===== src/rtl/regfile_wb_arbiter_if.sv =====
// Writeback bus between the two requesters (A = execute, B = load) and the
// arbiter, plus the registered register-file write port and the conflict counter.
interface regfile_wb_arbiter_if #(
  parameter int DATA_W = 32,
  parameter int ADDR_W = 5,
  parameter int CNT_W  = 16
);
  logic              a_valid;
  logic              a_ready;
  logic [ADDR_W-1:0] a_addr;
  logic [DATA_W-1:0] a_data;
  logic              b_valid;
  logic              b_ready;
  logic [ADDR_W-1:0] b_addr;
  logic [DATA_W-1:0] b_data;
  logic              wr_en;
  logic [ADDR_W-1:0] wr_addr;
  logic [DATA_W-1:0] wr_data;
  logic [CNT_W-1:0]  conflict_cnt;

  // The arbiter is the slave of both requesters and drives the write port.
  modport slave (
    input  a_valid, a_addr, a_data, b_valid, b_addr, b_data,
    output a_ready, b_ready, wr_en, wr_addr, wr_data, conflict_cnt
  );

  modport master (
    output a_valid, a_addr, a_data, b_valid, b_addr, b_data,
    input  a_ready, b_ready, wr_en, wr_addr, wr_data, conflict_cnt
  );
endinterface


===== src/rtl/regfile_wb_arbiter.sv =====
// Round-robin arbiter sharing the register-file write port between the execute
// (A) and load (B) writeback paths, with one registered output stage.
module regfile_wb_arbiter #(
  parameter int DATA_W    = 32,
  parameter int ADDR_W    = 5,
  parameter bit DROP_ZERO = 1'b1,
  parameter int CNT_W     = 16
) (
  input  logic                 clk,
  input  logic                 rst_n,
  regfile_wb_arbiter_if.slave  bus
);
  typedef enum logic {SIDE_A = 1'b0, SIDE_B = 1'b1} side_t;

  localparam logic [CNT_W-1:0] CNT_MAX = '1;

  side_t             ptr;
  logic              both;
  logic              grant_a;
  logic              grant_b;
  logic              xfer;
  logic              drop;
  logic [ADDR_W-1:0] sel_addr;
  logic [DATA_W-1:0] sel_data;

  assign both = bus.a_valid & bus.b_valid;

  // Grants are gated by rst_n so neither requester sees ready while in reset.
  always_comb begin
    // NOTE: every output gets a default first so no path leaves it unassigned (no latch).
    grant_a = 1'b0;
    grant_b = 1'b0;
    if (rst_n) begin
      if (bus.a_valid && (!bus.b_valid || ptr == SIDE_A)) grant_a = 1'b1;
      else if (bus.b_valid)                                grant_b = 1'b1;
    end
  end

  assign bus.a_ready = grant_a;
  assign bus.b_ready = grant_b;
  assign xfer        = grant_a | grant_b;
  assign sel_addr    = grant_a ? bus.a_addr : bus.b_addr;
  assign sel_data    = grant_a ? bus.a_data : bus.b_data;
  // A retired write to $0 is accepted but never reaches the register file.
  assign drop        = DROP_ZERO && (sel_addr == '0);

  // Contended transfers hand priority to the side that just lost.
  always_ff @(posedge clk or negedge rst_n) begin
    if (!rst_n) begin
      // NOTE: sequential state uses non-blocking assignments so every flop samples pre-edge values.
      ptr <= SIDE_A;
    end else if (xfer && both) begin
      ptr <= grant_a ? SIDE_B : SIDE_A;
    end
  end

  // Address/data only move on a real write, so they keep the last written values.
  always_ff @(posedge clk or negedge rst_n) begin
    if (!rst_n) begin
      bus.wr_en   <= 1'b0;
      bus.wr_addr <= '0;
      bus.wr_data <= '0;
    end else begin
      bus.wr_en <= xfer && !drop;
      if (xfer && !drop) begin
        bus.wr_addr <= sel_addr;
        bus.wr_data <= sel_data;
      end
    end
  end

  always_ff @(posedge clk or negedge rst_n) begin
    if (!rst_n) begin
      bus.conflict_cnt <= '0;
    end else if (both && bus.conflict_cnt != CNT_MAX) begin
      bus.conflict_cnt <= bus.conflict_cnt + 1'b1;
    end
  end
endmodule


===== src/flat_wrapper.sv =====
// flat-port wrapper written by rule: the top's interface ports become plain ports
module regfile_wb_arbiter_flat 
#(
  parameter int DATA_W    = 32,
  parameter int ADDR_W    = 5,
  parameter bit DROP_ZERO = 1'b1,
  parameter int CNT_W     = 16
)
  (clk, rst_n, bus_a_valid, bus_a_addr, bus_a_data, bus_b_valid, bus_b_addr, bus_b_data, bus_a_ready, bus_b_ready, bus_wr_en, bus_wr_addr, bus_wr_data, bus_conflict_cnt);
  regfile_wb_arbiter_if #(.DATA_W(DATA_W), .ADDR_W(ADDR_W), .CNT_W(CNT_W)) bus_i ();
  input  logic clk;
  input  logic rst_n;
  input wire logic [$bits(bus_i.a_valid)-1:0] bus_a_valid;
  input wire logic [$bits(bus_i.a_addr)-1:0] bus_a_addr;
  input wire logic [$bits(bus_i.a_data)-1:0] bus_a_data;
  input wire logic [$bits(bus_i.b_valid)-1:0] bus_b_valid;
  input wire logic [$bits(bus_i.b_addr)-1:0] bus_b_addr;
  input wire logic [$bits(bus_i.b_data)-1:0] bus_b_data;
  output wire logic [$bits(bus_i.a_ready)-1:0] bus_a_ready;
  output wire logic [$bits(bus_i.b_ready)-1:0] bus_b_ready;
  output wire logic [$bits(bus_i.wr_en)-1:0] bus_wr_en;
  output wire logic [$bits(bus_i.wr_addr)-1:0] bus_wr_addr;
  output wire logic [$bits(bus_i.wr_data)-1:0] bus_wr_data;
  output wire logic [$bits(bus_i.conflict_cnt)-1:0] bus_conflict_cnt;
  assign bus_i.a_valid = bus_a_valid;
  assign bus_i.a_addr = bus_a_addr;
  assign bus_i.a_data = bus_a_data;
  assign bus_i.b_valid = bus_b_valid;
  assign bus_i.b_addr = bus_b_addr;
  assign bus_i.b_data = bus_b_data;
  assign bus_a_ready = bus_i.a_ready;
  assign bus_b_ready = bus_i.b_ready;
  assign bus_wr_en = bus_i.wr_en;
  assign bus_wr_addr = bus_i.wr_addr;
  assign bus_wr_data = bus_i.wr_data;
  assign bus_conflict_cnt = bus_i.conflict_cnt;
  regfile_wb_arbiter #(.DATA_W(DATA_W), .ADDR_W(ADDR_W), .DROP_ZERO(DROP_ZERO), .CNT_W(CNT_W)) u_core (.clk(clk), .rst_n(rst_n), .bus(bus_i));
endmodule

===== config.mk =====
export PLATFORM = ihp-sg13g2
export DESIGN_NAME = regfile_wb_arbiter_flat
export DESIGN_NICKNAME = d
export VERILOG_FILES = /design/src/rtl/regfile_wb_arbiter_if.sv /design/src/rtl/regfile_wb_arbiter.sv /design/src/flat_wrapper.sv
export SDC_FILE = /design/constraint.sdc
export NUM_CORES = 1
export LEC_CHECK = 0
export ABC_AREA = 1
export BUFFER_PORTS_ARGS = -buffer_cell sg13g2_buf_2
export CAP_MARGIN = 20
export CORE_UTILIZATION = 40
export CTS_BUF_LIST = sg13g2_buf_2
export DETAILED_ROUTE_END_ITERATION = 10
export PLACE_DENSITY = 0.67
export SKIP_LAST_GASP = 1
export SYNTH_ARGS = -nofsm -noshare
export SYNTH_HDL_FRONTEND = slang
export SYNTH_SLANG_ARGS = --single-unit

===== constraint.sdc =====
create_clock -name clk -period 1.54 [get_ports clk]
set_input_delay 0.077 -clock clk [delete_from_list [all_inputs] [get_ports clk]]
set_output_delay 0.077 -clock clk [all_outputs]
set_load 0.005 [all_outputs]

===== ihp-sg13g2_excerpts/config.mk =====
# From ihp-sg13g2/config.mk (excerpt)
# A value set with ?= is a default, which the design's own settings replace.
export DONT_USE_CELLS += \
sg13g2_lgcp_1 \
sg13g2_sighold \
sg13g2_slgcp_1 \
sg13g2_dfrbp_2
export IO_PLACER_V ?= Metal2
export IO_PLACER_H ?= Metal3
export MIN_ROUTING_LAYER    ?= Metal2
export MAX_ROUTING_LAYER    ?= Metal5

===== ihp-sg13g2_excerpts/tech.lef =====
# From ihp-sg13g2/lef/sg13g2_tech.lef (excerpt)
LAYER Metal1
  TYPE ROUTING ;
  DIRECTION HORIZONTAL ;
  PITCH 0.42 ;
  WIDTH 0.16 ;
END Metal1
LAYER Metal2
  TYPE ROUTING ;
  DIRECTION VERTICAL ;
  PITCH 0.48 ;
  WIDTH 0.20 ;
END Metal2
LAYER Metal3
  TYPE ROUTING ;
  DIRECTION HORIZONTAL ;
  PITCH 0.42 ;
  WIDTH 0.20 ;
END Metal3
LAYER Metal4
  TYPE ROUTING ;
  DIRECTION VERTICAL ;
  PITCH 0.48 ;
  WIDTH 0.20 ;
END Metal4
LAYER Metal5
  TYPE ROUTING ;
  DIRECTION HORIZONTAL ;
  PITCH 0.42 ;
  WIDTH 0.20 ;
END Metal5
# From ihp-sg13g2/lef/sg13g2_stdcell.lef (excerpt)
SITE CoreSite
  CLASS CORE ;
  SIZE 0.48 BY 3.78 ;
END CoreSite

===== ihp-sg13g2_excerpts/setRC.tcl =====
# From ihp-sg13g2/setRC.tcl (excerpt)
# kohm/um and pF/um, for estimates until the routed wires are extracted.
set_layer_rc -layer Metal2 -resistance 2.53519E-03 -capacitance 1.69121E-04
set_layer_rc -layer Metal3 -resistance 1.54329E-03 -capacitance 1.82832E-04
set_layer_rc -layer Metal4 -resistance 6.31424E-04 -capacitance 1.66454E-04
set_layer_rc -layer Metal5 -resistance 6.84051E-04 -capacitance 8.57431E-05
set_wire_rc -signal -resistance 2.07259E-03 -capacitance 1.73072E-04
set_wire_rc -clock -resistance 2.48603E-03 -capacitance 1.44812E-04

===== ihp-sg13g2_excerpts/cells.lib =====
/* An excerpt, not the whole library; the values are those that the flow read. It holds, for a
   selection of cell families, the type with the most total area after synthesis of run 1. Some
   cells of the worst setup path after synthesis of run 1 are included. Some of that path's arcs
   have their delay table, in full. Other cells, attributes and tables are omitted. */
/* ihp-sg13g2/lib/sg13g2_stdcell_typ_1p20V_25C.lib */
library (sg13g2_stdcell_typ_1p20V_25C) {
  delay_model : table_lookup;
  capacitive_load_unit (1,pf);
  leakage_power_unit : "1pW";
  time_unit : "1ns";
  voltage_unit : "1V";
  nom_temperature : 25;
  nom_voltage : 1.2;
  operating_conditions (sg13g2_stdcell_typ_1p20V_25C) {
    process : 1;
    temperature : 25;
    voltage : 1.2;
  }
  lu_table_template (TIMING_DELAY_7x7ds1) {
    variable_1 : input_net_transition;
    variable_2 : total_output_net_capacitance;
  }
  cell (sg13g2_buf_1) {
    area : 7.2576;
    cell_leakage_power : 110.317;
    pin (X) {
      direction : "output";
      function : "A";
    }
    pin (A) {
      direction : "input";
      capacitance : 0.00226339;
    }
  }
  cell (sg13g2_buf_4) {
    area : 14.5152;
    pin (X) {
      direction : "output";
      function : "A";
      timing () {
        related_pin : "A";
        timing_sense : positive_unate;
        timing_type : combinational;
        cell_fall (TIMING_DELAY_7x7ds1) {
          index_1 ("0.0186, 0.0966, 0.174, 0.3294, 0.6408, 1.263, 2.5074");
          index_2 ("0.001, 0.0936, 0.156, 0.2592, 0.432, 0.72, 1.2");
          values ( \
            "0.0624446, 0.126646, 0.162059, 0.219971, 0.3164, 0.47678, 0.744084", \
            "0.0998451, 0.165055, 0.200625, 0.258456, 0.354944, 0.515315, 0.782426", \
            "0.124525, 0.191821, 0.227359, 0.285247, 0.381483, 0.541902, 0.809068", \
            "0.159644, 0.231784, 0.267445, 0.325087, 0.421314, 0.581694, 0.848629", \
            "0.206049, 0.287523, 0.324136, 0.381138, 0.476863, 0.636349, 0.903047", \
            "0.260422, 0.356317, 0.393672, 0.451581, 0.546171, 0.704788, 0.970741", \
            "0.316414, 0.433542, 0.476436, 0.536923, 0.632485, 0.792146, 1.05667" \
          );
        }
      }
    }
    pin (A) {
      direction : "input";
      capacitance : 0.00370215;
    }
  }
  cell (sg13g2_dfrbpq_1) {
    area : 48.9888;
    cell_leakage_power : 510.516;
    pin (Q) {
      direction : "output";
      function : "IQ";
    }
    pin (CLK) {
      direction : "input";
      capacitance : 0.00276968;
    }
    pin (D) {
      direction : "input";
      capacitance : 0.00141962;
    }
    pin (RESET_B) {
      direction : "input";
      capacitance : 0.00508666;
    }
    ff (IQ,IQN) {
      clear : "RESET_B'";
      clocked_on : "CLK";
      next_state : "D";
    }
  }
  cell (sg13g2_mux2_1) {
    area : 18.144;
    cell_leakage_power : 246.339;
    pin (X) {
      direction : "output";
      function : "(!S*A0)+(S*A1)";
    }
    pin (A0) {
      direction : "input";
      capacitance : 0.00278055;
    }
    pin (A1) {
      direction : "input";
      capacitance : 0.00288461;
    }
    pin (S) {
      direction : "input";
      capacitance : 0.00505031;
    }
  }
  cell (sg13g2_nand2_1) {
    area : 7.2576;
    cell_leakage_power : 81.2456;
    pin (Y) {
      direction : "output";
      function : "!(A*B)";
    }
    pin (A) {
      direction : "input";
      capacitance : 0.00288593;
    }
    pin (B) {
      direction : "input";
      capacitance : 0.00297812;
    }
  }
  cell (sg13g2_nand4_1) {
    area : 10.8864;
    pin (Y) {
      direction : "output";
      function : "!(A*B*C*D)";
      timing () {
        related_pin : "A";
        timing_sense : negative_unate;
        timing_type : combinational;
        cell_fall (TIMING_DELAY_7x7ds1) {
          index_1 ("0.0186, 0.0966, 0.174, 0.3294, 0.6408, 1.263, 2.5074");
          index_2 ("0.001, 0.0234, 0.039, 0.0648, 0.108, 0.18, 0.3");
          values ( \
            "0.0571422, 0.23621, 0.358715, 0.560983, 0.899797, 1.46363, 2.40448", \
            "0.0832838, 0.269501, 0.392465, 0.595222, 0.934148, 1.49842, 2.43911", \
            "0.101703, 0.302745, 0.426483, 0.629321, 0.968394, 1.53301, 2.47339", \
            "0.128065, 0.362824, 0.492718, 0.69756, 1.03638, 1.60097, 2.54196", \
            "0.166688, 0.458366, 0.607765, 0.829731, 1.17673, 1.74079, 2.68016", \
            "0.222943, 0.598115, 0.783269, 1.04512, 1.43144, 2.02012, 2.9652", \
            "0.306275, 0.798252, 1.03454, 1.36326, 1.83016, 2.50546, 3.51282" \
          );
        }
      }
    }
    pin (A) {
      direction : "input";
      capacitance : 0.00287103;
    }
    pin (B) {
      direction : "input";
      capacitance : 0.00301034;
    }
    pin (C) {
      direction : "input";
      capacitance : 0.00302907;
    }
    pin (D) {
      direction : "input";
      capacitance : 0.00299934;
    }
  }
  cell (sg13g2_nor3_2) {
    area : 16.3296;
    pin (Y) {
      direction : "output";
      function : "!(A+B+C)";
      timing () {
        related_pin : "C";
        timing_sense : negative_unate;
        timing_type : combinational;
        cell_rise (TIMING_DELAY_7x7ds1) {
          index_1 ("0.0186, 0.0966, 0.174, 0.3294, 0.6408, 1.263, 2.5074");
          index_2 ("0.001, 0.0468, 0.078, 0.1296, 0.216, 0.36, 0.6");
          values ( \
            "0.0462979, 0.253526, 0.390759, 0.617562, 0.997037, 1.62928, 2.68308", \
            "0.0695274, 0.282839, 0.420789, 0.648393, 1.02916, 1.66096, 2.71514", \
            "0.0837911, 0.313448, 0.451341, 0.678827, 1.05892, 1.69223, 2.74592", \
            "0.103388, 0.372808, 0.514885, 0.74282, 1.1224, 1.75539, 2.80949", \
            "0.131708, 0.469908, 0.631673, 0.872589, 1.25616, 1.88833, 2.94145", \
            "0.171893, 0.606864, 0.806901, 1.08925, 1.50625, 2.1514, 3.20189", \
            "0.229713, 0.794729, 1.05377, 1.40776, 1.91268, 2.63493, 3.73142" \
          );
        }
      }
    }
    pin (A) {
      direction : "input";
      capacitance : 0.00575969;
    }
    pin (B) {
      direction : "input";
      capacitance : 0.0057518;
    }
    pin (C) {
      direction : "input";
      capacitance : 0.00557185;
    }
  }
  cell (sg13g2_o21ai_1) {
    area : 9.072;
    cell_leakage_power : 126.64;
    pin (Y) {
      direction : "output";
      function : "!((A1+A2)*B1)";
    }
    pin (A1) {
      direction : "input";
      capacitance : 0.00337155;
    }
    pin (A2) {
      direction : "input";
      capacitance : 0.0033406;
    }
    pin (B1) {
      direction : "input";
      capacitance : 0.00320963;
    }
  }
}

# Yosys cells after proc, flatten, opt, wreduce, memory -nomap -nowiden
# Cells that the tools add are included.
[word_totals]
output_inout_bits = 56
regBits = 55
inputBits = 78
[op_classes]
add_sub_neg = 1
mux = 8
reduce_logical = 8
bitwise_logic = 3
eq_ne = 1
[ops]
columns = ["op", "n"]
rows = [
  ["32-bit 2-to-1 mux", 1],
  ["16-bit by 1-bit adder with 16-bit output (second input constant)", 1],
  ["16-bit != test (second input constant)", 1],
  ["1-bit 2-to-1 mux", 6],
  ["5-bit logical NOT", 1],
  ["5-bit 2-to-1 mux", 1],
  ["1-bit logical AND", 4],
  ["1-bit logical NOT", 2],
  ["1-bit AND", 1],
  ["1-bit logical OR", 1],
  ["1-bit inverter", 1],
  ["1-bit bitwise OR", 1],
]

# Depth between registers and ports, before layout
# Gate-level depths: netlist of run 1.
[logic_depth]
depth_word = 9
ltp_mapped = 12

# Least setup slack after synthesis of run 1
# No wires, ideal clock.
[synth_path]
kind = "register to register"
start = "register u_core.bus.conflict_cnt[0] (netlist name)"
end = "register u_core.bus.conflict_cnt[4] (netlist name)"
path_slack_ps = -152
required_time_ps = 1421
setup_time_ps = 119
arrival_ps = 1574
stages_incl_launch_ff = 13
synth_period_minus_slack_ps = 1692
cell_sequence = "dfrbpq_1 nand2_2 nor3_2 nand4_1 nor3_2 nand4_1 nor3_2 nand3_1 buf_4 nand2_2 buf_8 nand2_2 nand2_2"
[synth_between]
elab_chain_len = 2
[synth_lines]
columns = ["element"]
rows = [
  ["branches (longest 2 deep; another with 16-bit by 1-bit adder with 16-bit output)"],
]
# Several ways; the timed one is not identified.
# A chain may end at the register's enable or synchronous reset.

# Worst setup path after layout of run 1
[layout_path]
start = "register u_core.bus.conflict_cnt[3] (netlist name)"
end = "register u_core.bus.conflict_cnt[5] (netlist name)"
[layout_between]
elab_chain_len = 2
[layout_lines]
columns = ["element"]
rows = [
  ["branches (longest 2 deep; another with 16-bit by 1-bit adder with 16-bit output)"],
]
# Several ways; the timed one is not identified.

# Use of the excerpt's cells after synthesis of run 1
[synth_cells_by_type]
columns = ["cell", "n", "total_area_um2"]
rows = [
  ["dfrbpq_1", 55, 2694.4],
  ["o21ai_1", 72, 653.2],
  ["nand2_1", 50, 362.9],
  ["buf_1", 17, 123.4],
  ["mux2_1", 4, 72.6],
  ["nor3_2", 3, 49.0],
  ["buf_4", 2, 29.0],
  ["nand4_1", 2, 21.8],
  ["other types (14)", 112, 1074.1],
  ["total", 317, 5080.3],
]

# Worst setup path after synthesis of run 1, arc by arc
# No wires, ideal clock.
[synth_path_start]
kind = "register to register"
launch_clk_at_ns = 0.0000
[synth_arcs]
columns = ["cell", "pins", "edge_in_out", "input_slew_ns", "fanout", "output_load_pF", "arc_delay_ns", "t_out_ns"]
rows = [
  ["dfrbpq_1", "CLK to Q", "rise to rise", 0.0000, 5, 0.0222, 0.2089, 0.2089],
  ["nand2_2", "B to Y", "rise to fall", 0.0985, 3, 0.0136, 0.0889, 0.2978],
  ["nor3_2", "C to Y", "fall to rise", 0.0632, 5, 0.0170, 0.1333, 0.4311],
  ["nand4_1", "A to Y", "rise to fall", 0.1456, 3, 0.0136, 0.2052, 0.6362],
  ["nor3_2", "C to Y", "fall to rise", 0.1944, 4, 0.0137, 0.1513, 0.7875],
  ["nand4_1", "A to Y", "rise to fall", 0.1431, 4, 0.0156, 0.2211, 1.0086],
  ["nor3_2", "C to Y", "fall to rise", 0.2128, 4, 0.0118, 0.1454, 1.1540],
  ["nand3_1", "A to Y", "rise to fall", 0.1354, 1, 0.0036, 0.0954, 1.2494],
  ["buf_4", "A to X", "fall to fall", 0.0737, 6, 0.0204, 0.1025, 1.3519],
  ["nand2_2", "A to Y", "fall to rise", 0.0322, 5, 0.0204, 0.0536, 1.4055],
  ["buf_8", "A to X", "rise to rise", 0.0591, 10, 0.0568, 0.0975, 1.5030],
  ["nand2_2", "A to Y", "rise to fall", 0.0429, 1, 0.0055, 0.0448, 1.5478],
  ["nand2_2", "A to Y", "fall to rise", 0.0392, 1, 0.0014, 0.0260, 1.5738],
]
[synth_path_end]
arrival_ns = 1.5738
required_time_ns = 1.4213
path_slack_ns = -0.1524

==> flow_metrics.tcl, run 1 <==
set metrics [dict create \
    antenna_found_initial 0 \
    dp_hpwl_um 9610 \
    ys_seq_area_frac 0.530 \
    dp_cells 481 \
    reg2regPathDepth 12 \
    ios 134 \
    h-tree-depth 3 \
    final-setup-viol-count 6 \
    yosysMostFrequentCell "o21ai_1" \
    metal4_length_um 90 \
    clockBufferDepth 2 \
    worstPathArrival_ns 1.73 \
    gp_congestion 0.601 \
    clock-root-buffer "buf_2" \
    worst_slew_pin_slew_ns 0.226 \
    fp-row-count 29 \
    synth.top_cell.area_share 0.530 \
    synth_ff_type "dfrbpq_1" \
    ys_top_cells_by_count "o21ai_1 (72), dfrbpq_1 (55), nand2_1 (50)" \
    highest_layer "Metal4" \
    routed_via_density 5.12 \
    dieArea_um2 21800 \
    track_usage 0.0720 \
    hp-start "bus_a_data[4]" \
    synth_seq_cells 55 \
    synth.avg_cell_area_um2 16.0 \
    synth_top_cells_by_area "dfrbpq_1 (53%), o21ai_1 (13%), nand2_1 (7.1%), nand2b_1 (6.3%), nand2_2 (4.7%)" \
    route.layer.metal2.wl_um 6500 \
    finalNetCount 599 \
    wire_per_inst_um 23.0 \
    ir_drop_uv 10100 \
    slew_viol_final 0 \
    reg2reg_setup_slack_ns -0.03 \
    rsz0062_at_grt "yes" \
    drv_fanout 0 \
    finalSetupTns_ns -0.0808 \
    syn_inst 317 \
    start_util 0.413 \
    area_growth_pct 40.3 \
    drt_first_pass_iters 4 \
    placed_area_um2 6540 \
    final_cells 526 \
    finalCritPeriodShare 1.02 \
    endpoint_kind "flip-flop" \
    final_util 0.579 \
    violations "negative setup slack" \
    yosysTopAreaCell "dfrbpq_1" \
    drc_errors 0 \
    reg2reg_from "u_core.bus.conflict_cnt[3]" \
    antenna_cells 0 \
    port_buffers 133 \
    yosysWarnings 1 \
    die_y_um 148 \
    status "finished, violations left" \
    rr_endpoint "u_core.bus.conflict_cnt[5]" \
    power_density_nw_per_um2 533 \
    grt_max_degree 9 \
    synth.distinct_cells 22 \
    grt_pass1_wl_um 17600 \
    max_freq_mhz 639 \
    clkTransAtPathRegs_ns 0.09 \
    dieWidth_um 148 \
    syn-cell-area_um2 5080 \
    synthesis.nets 395 \
    cts_buffers 9 \
    cts_tree "built" \
    cts.sinks 55 \
    insertion_delay_ns 0.27 \
    grt_pass1_vias 2748 \
    vias 2692 \
    num_tap_cells 0 \
    hold_violations 0 \
    layout-drive-gt1-share 0.409 \
    drt-total-wl_um 12100 \
    holdWs_ns 0.0328 \
    finClkSkew_ns 0.0157 \
    layout_setup_ws_ns -0.0252 \
    hold_path_class "input pin to flip-flop" \
    gr-total-overflow 0 \
    maxSlewHeadroom 0.910 \
    fin_crit_ns 1.57 \
    cp.required_ns 1.70 \
    maxCapViolations 0 \
    hold_path_end "u_core.bus.wr_data[4]" \
    ant_nets 0 \
    crit_path_max_fanout 8 \
    core_um2 12300 \
    holdPathStages 3 \
    drtIter0Drc 79 \
    path_class "flip-flop to flip-flop" \
    final_area_um2 7130 \
    wl_metal3_um 5520 \
    worst_setup_path_start_kind "flip-flop" \
    leakage_nw 372 \
]
[cell families (layout without fill, tap and decap cells)]
logic type / Yosys count / after routing / synth area share
DFF: 55 / 55 / 0.530
buffers and inverters: 31 / 240 / 0.0468
and+or+nand+nor: 142 / 142 / 0.247
AOI/OAI and AO/OA: 76 / 76 / 0.136
muxes: 4 / 4 / 0.0143
xor gates and xnor gates: 9 / 9 / 0.0257
[worst max-delay path, cell delays in order (launching register included)]
cell and delay, ns:
dfrbpq_2 0.22, inv_2 0.04, nor3_2 0.11, nand4_1 0.12
buf_2 0.12, nor3_2 0.09, nand4_1 0.17, nor3_2 0.13
nand3_1 0.13, buf_2 0.14, buf_8 0.09, nand3_1 0.05
nand2_2 0.06
[layout by cell type, fill, tap and decap left out, types with 4 or more instances in the layout]
| master | Yosys | routed |
|---|---|---|
| nor2b_1 | 4 | 4 |
| nand2_2 | 22 | 32 |
| o21ai_1 | 72 | 72 |
| a21oi_1 | 4 | 4 |
| buf_8 | 1 | 9 |
| xor2_1 | 4 | 4 |
| dfrbpq_1 | 55 | 50 |
| mux2_1 | 4 | 4 |
| nand2b_1 | 35 | 35 |
| nor2_1 | 4 | 4 |
| dfrbpq_2 | 0 | 5 |
| nand3_1 | 18 | 18 |
| xnor2_1 | 5 | 5 |
| buf_1 | 17 | 55 |
| buf_2 | 0 | 159 |
| nand2_1 | 50 | 40 |
| nor3_2 | 3 | 4 |
| inv_1 | 10 | 9 |
[flip-flops by register name, indices dropped and copies added, names as in the netlist]
| signal | flops |
|---|---|
| u_core.bus.wr_data | 32 |
| u_core.bus.conflict_cnt | 16 |
| u_core.bus.wr_addr | 5 |
| u_core.bus.wr_en | 1 |
| u_core.ptr | 1 |
[final cells by class]
class / instances / area [µm²]
fill: 684 / 5190
sequential: 55 / 2700
inverter: 11 / 65.3
clock inverter: 1 / 5.44
multi-input combinational: 231 / 2190
timing repair buffer: 213 / 2020
clock buffer: 15 / 136
[how the worst max path moves through the flow]
stage | slack [ns] | endpoint | start | cells after the start
floorplan | -0.12 | u_core.bus.conflict_cnt[4] | u_core.bus.conflict_cnt[0] | 12
global placement | 0.01 | u_core.bus.conflict_cnt[10] | u_core.bus.conflict_cnt[0] | 11
detailed placement | -0.02 | u_core.bus.conflict_cnt[5] | u_core.bus.conflict_cnt[3] | 11
CTS | -0.004 | u_core.bus.conflict_cnt[5] | u_core.bus.conflict_cnt[3] | 12
global route | -0.15 | u_core.bus.conflict_cnt[5] | u_core.bus.conflict_cnt[3] | 12
finish | -0.03 | u_core.bus.conflict_cnt[5] | u_core.bus.conflict_cnt[3] | 12
[routing by layer]
layer / track usage / vias to the layer above
Metal1: - / 1498
Metal2: 0.173 / 1176
Metal3: 0.121 / 18
Metal4: 0 / 0
Metal5: 0 / -
[metrics by stage]
step | total power, mW | worst slack, ns
floorplan | 2.78 | -0.119
global placement | 3.22 | 0.0131
detailed placement | 3.24 | -0.0171
CTS | 3.71 | -0.00377
global route | 3.99 | -0.151
finish | 3.80 | -0.0252
[power breakdown]
part	switching, mW	internal [mW]	total [mW]
registers	0.113	2.31	2.42
logic	0.419	0.468	0.887
clock network	0.294	0.192	0.486
[repair_timing]
action,4_1_cts,5_1_grt
pin swaps,2,16
gates cloned,0,0
setup buffers,3,24
hold buffers,0,2
gates resized for setup,4,36
endpoints found under the hold margin,0,2
setup endpoints to repair,27,52
No activity file was read; power rests on OpenSTA's default activity.
==> run 2, diff against run 1 <==
--- a/config.mk
+++ b/config.mk
@@ -8,6 +8,7 @@
 export ABC_AREA = 1
 export BUFFER_PORTS_ARGS = -buffer_cell sg13g2_buf_2
 export CAP_MARGIN = 20
+export CORE_MARGIN = 20
 export CORE_UTILIZATION = 40
 export CTS_BUF_LIST = sg13g2_buf_2
 export DETAILED_ROUTE_END_ITERATION = 10
==> run 2 against run 1 <==
Against the previous run:
- the run still ends with negative setup slack unresolved
- maximum frequency grew 1.1%
- core utilization shrank 2.5 points
- non-clock buffer count shrank 21
- register-to-register slack gained 0.02 ns
- count of clock-buffer cells in the layout is the same
- hold slack gained 0.0012 ns
- sequential power is essentially flat
- combinational power shrank 8.5%
- setup slack gained 0.018 ns
- clock skew shrank 0.0038 ns
- clock power grew 2%
==> flow_metrics.tcl, run 2 (same netlist as run 1, synthesis figures left out) <==
set metrics [dict create \
    route.layer.metal2.wl_um 6100 \
    drt_first_pass_iters 4 \
    dp_hpwl_um 10000 \
    ir_drop_uv 6580 \
    drt-total-wl_um 12100 \
    wire_per_inst_um 23.9 \
    final_cell_mix "buf_2 (158), o21ai_1 (72), dfrbpq_1 (50)" \
    die_y_um 153 \
    max_freq_mhz 646 \
    holdWs_ns 0.0340 \
    dieArea_um2 23300 \
    h-tree-depth 3 \
    endpoint_kind "flip-flop" \
    fp-row-count 29 \
    grt_pass1_wl_um 17700 \
    cts_buffers 9 \
    insertion_delay_ns 0.27 \
    clock-root-buffer "buf_2" \
    area_growth_pct 34.2 \
    vias 2605 \
    track_usage 0.0683 \
    crit_path_max_fanout 8 \
    grt_pass1_vias 2696 \
    clockBufferDepth 2 \
    layout_commonest_cell "buf_2" \
    leakage_nw 386 \
    gr-total-overflow 0 \
    grt_max_degree 9 \
    dieWidth_um 153 \
    clkTransAtPathRegs_ns 0.09 \
    cts_tree "built" \
    drv_fanout 0 \
    fin_crit_ns 1.55 \
    final-setup-viol-count 2 \
    layout_setup_ws_ns -0.00771 \
    routed_via_density 5.16 \
    hold_violations 0 \
    layout-drive-gt1-share 0.400 \
    wl_metal3_um 5860 \
    hold_path_class "input pin to flip-flop" \
    worstPathArrival_ns 1.70 \
    ant_nets 0 \
    path_class "flip-flop to flip-flop" \
    ios 134 \
    violations "negative setup slack" \
    start_util 0.413 \
    finClkSkew_ns 0.0119 \
    drc_errors 0 \
    largest_reg_flops 32 \
    finalNetCount 578 \
    largest-register "u_core.bus.wr_data" \
    port_buffers 133 \
    status "finished, violations left" \
    worst_slew_pin_slew_ns 0.233 \
    drtIter0Drc 85 \
    power_density_nw_per_um2 548 \
    finalCritPeriodShare 1.01 \
    num_tap_cells 0 \
    antenna_cells 0 \
    worst_setup_path_start_kind "flip-flop" \
    final_cells 505 \
    largestRegisters "u_core.bus.wr_data (32), u_core.bus.conflict_cnt (16), u_core.bus.wr_addr (5)" \
    antenna_found_initial 0 \
    cp.required_ns 1.69 \
    dp_cells 478 \
    slew_viol_final 0 \
    core_um2 12300 \
    gp_congestion 0.594 \
    metal4_length_um 131 \
    maxSlewHeadroom 0.907 \
    holdBufCountCts 0 \
    cts.sinks 55 \
    rsz0062_at_grt "yes" \
    maxCapViolations 0 \
]
==> run 2: report_power, final <==
group	internal (mW)	switching (mW)	total (mW)
registers	2.31	0.117	2.43
logic	0.419	0.394	0.812
clock network	0.192	0.301	0.494
total	2.92	0.812	3.73
==> run 2: path summary, 6_finish.rpt <==
| path | startpoint | end | slack, ns | depth (start not counted) |
|---|---|---|---|---|
| worst min register to register | u_core.ptr | u_core.ptr | 0.29 | 1 |
| worst max register to register | u_core.bus.conflict_cnt[0] | u_core.bus.conflict_cnt[2] | -0.008 | 12 |
| max in group asynchronous | rst_n | u_core.bus.conflict_cnt[2] | 0.52 | 5 |
| worst max-delay path | u_core.bus.conflict_cnt[0] | u_core.bus.conflict_cnt[2] | -0.008 | 12 |
| worst min-delay path | bus_a_data[23] | u_core.bus.wr_data[23] | 0.03 | 3 |
| min in group asynchronous | rst_n | u_core.bus.wr_data[3] | 0.22 | 2 |
==> run 2: metrics by stage <==
stage | instance area [µm²] | util | TNS, ns | power (mW) | setup slack (ns)
after floorplan | 5090 | - | -1.30 | 2.78 | -0.119
after global placement | 6530 | 0.530 | 0 | 3.23 | 0.00554
after detailed placement | 6530 | 0.530 | -1.17 | 3.25 | -0.0741
after CTS | 6680 | 0.543 | 0 | 3.72 | 0.00996
after global routing | 6820 | 0.554 | -1.48 | 3.92 | -0.109
final | 6820 | 0.554 | -0.0116 | 3.73 | -0.00771
==> run 2: repair_timing <==
| action | in CTS | in global routing |
|---|---|---|
| resized for setup | 1 | 17 |
| pin swaps | 0 | 6 |
| setup buffers | 1 | 10 |
| endpoints found under the setup margin | 36 | 53 |
==> run 2: metal layers <==
metal,part of all wire,GRT usage,up-vias
Metal1,-,-,1459
Metal4,0.011,0,0
Metal3,0.48,0.121,30
Metal5,0,0,-
Metal2,0.50,0.156,1116
==> run 2: area by class of cell <==
| class | count | area [µm²] |
|---|---|---|
| fillers | 697 | 5500 |
| flip-flops and latches | 55 | 2700 |
| multi-input cells | 231 | 2180 |
| repair buffers | 192 | 1730 |
| clock buffers | 15 | 136 |
| inverters | 11 | 61.7 |
| clock inverters | 1 | 5.44 |
==> run 2: worst max-delay path, cell delays in order (launching register included) <==
cell and delay (ns):
dfrbpq_2 0.23, nand2_2 0.06, nor3_2 0.10, nand4_1 0.15
nor3_2 0.13, nand4_1 0.16, nor3_2 0.15, nand3_1 0.12
buf_4 0.10, nand2_2 0.05, buf_8 0.10, nand2_2 0.05
nand2_2 0.03
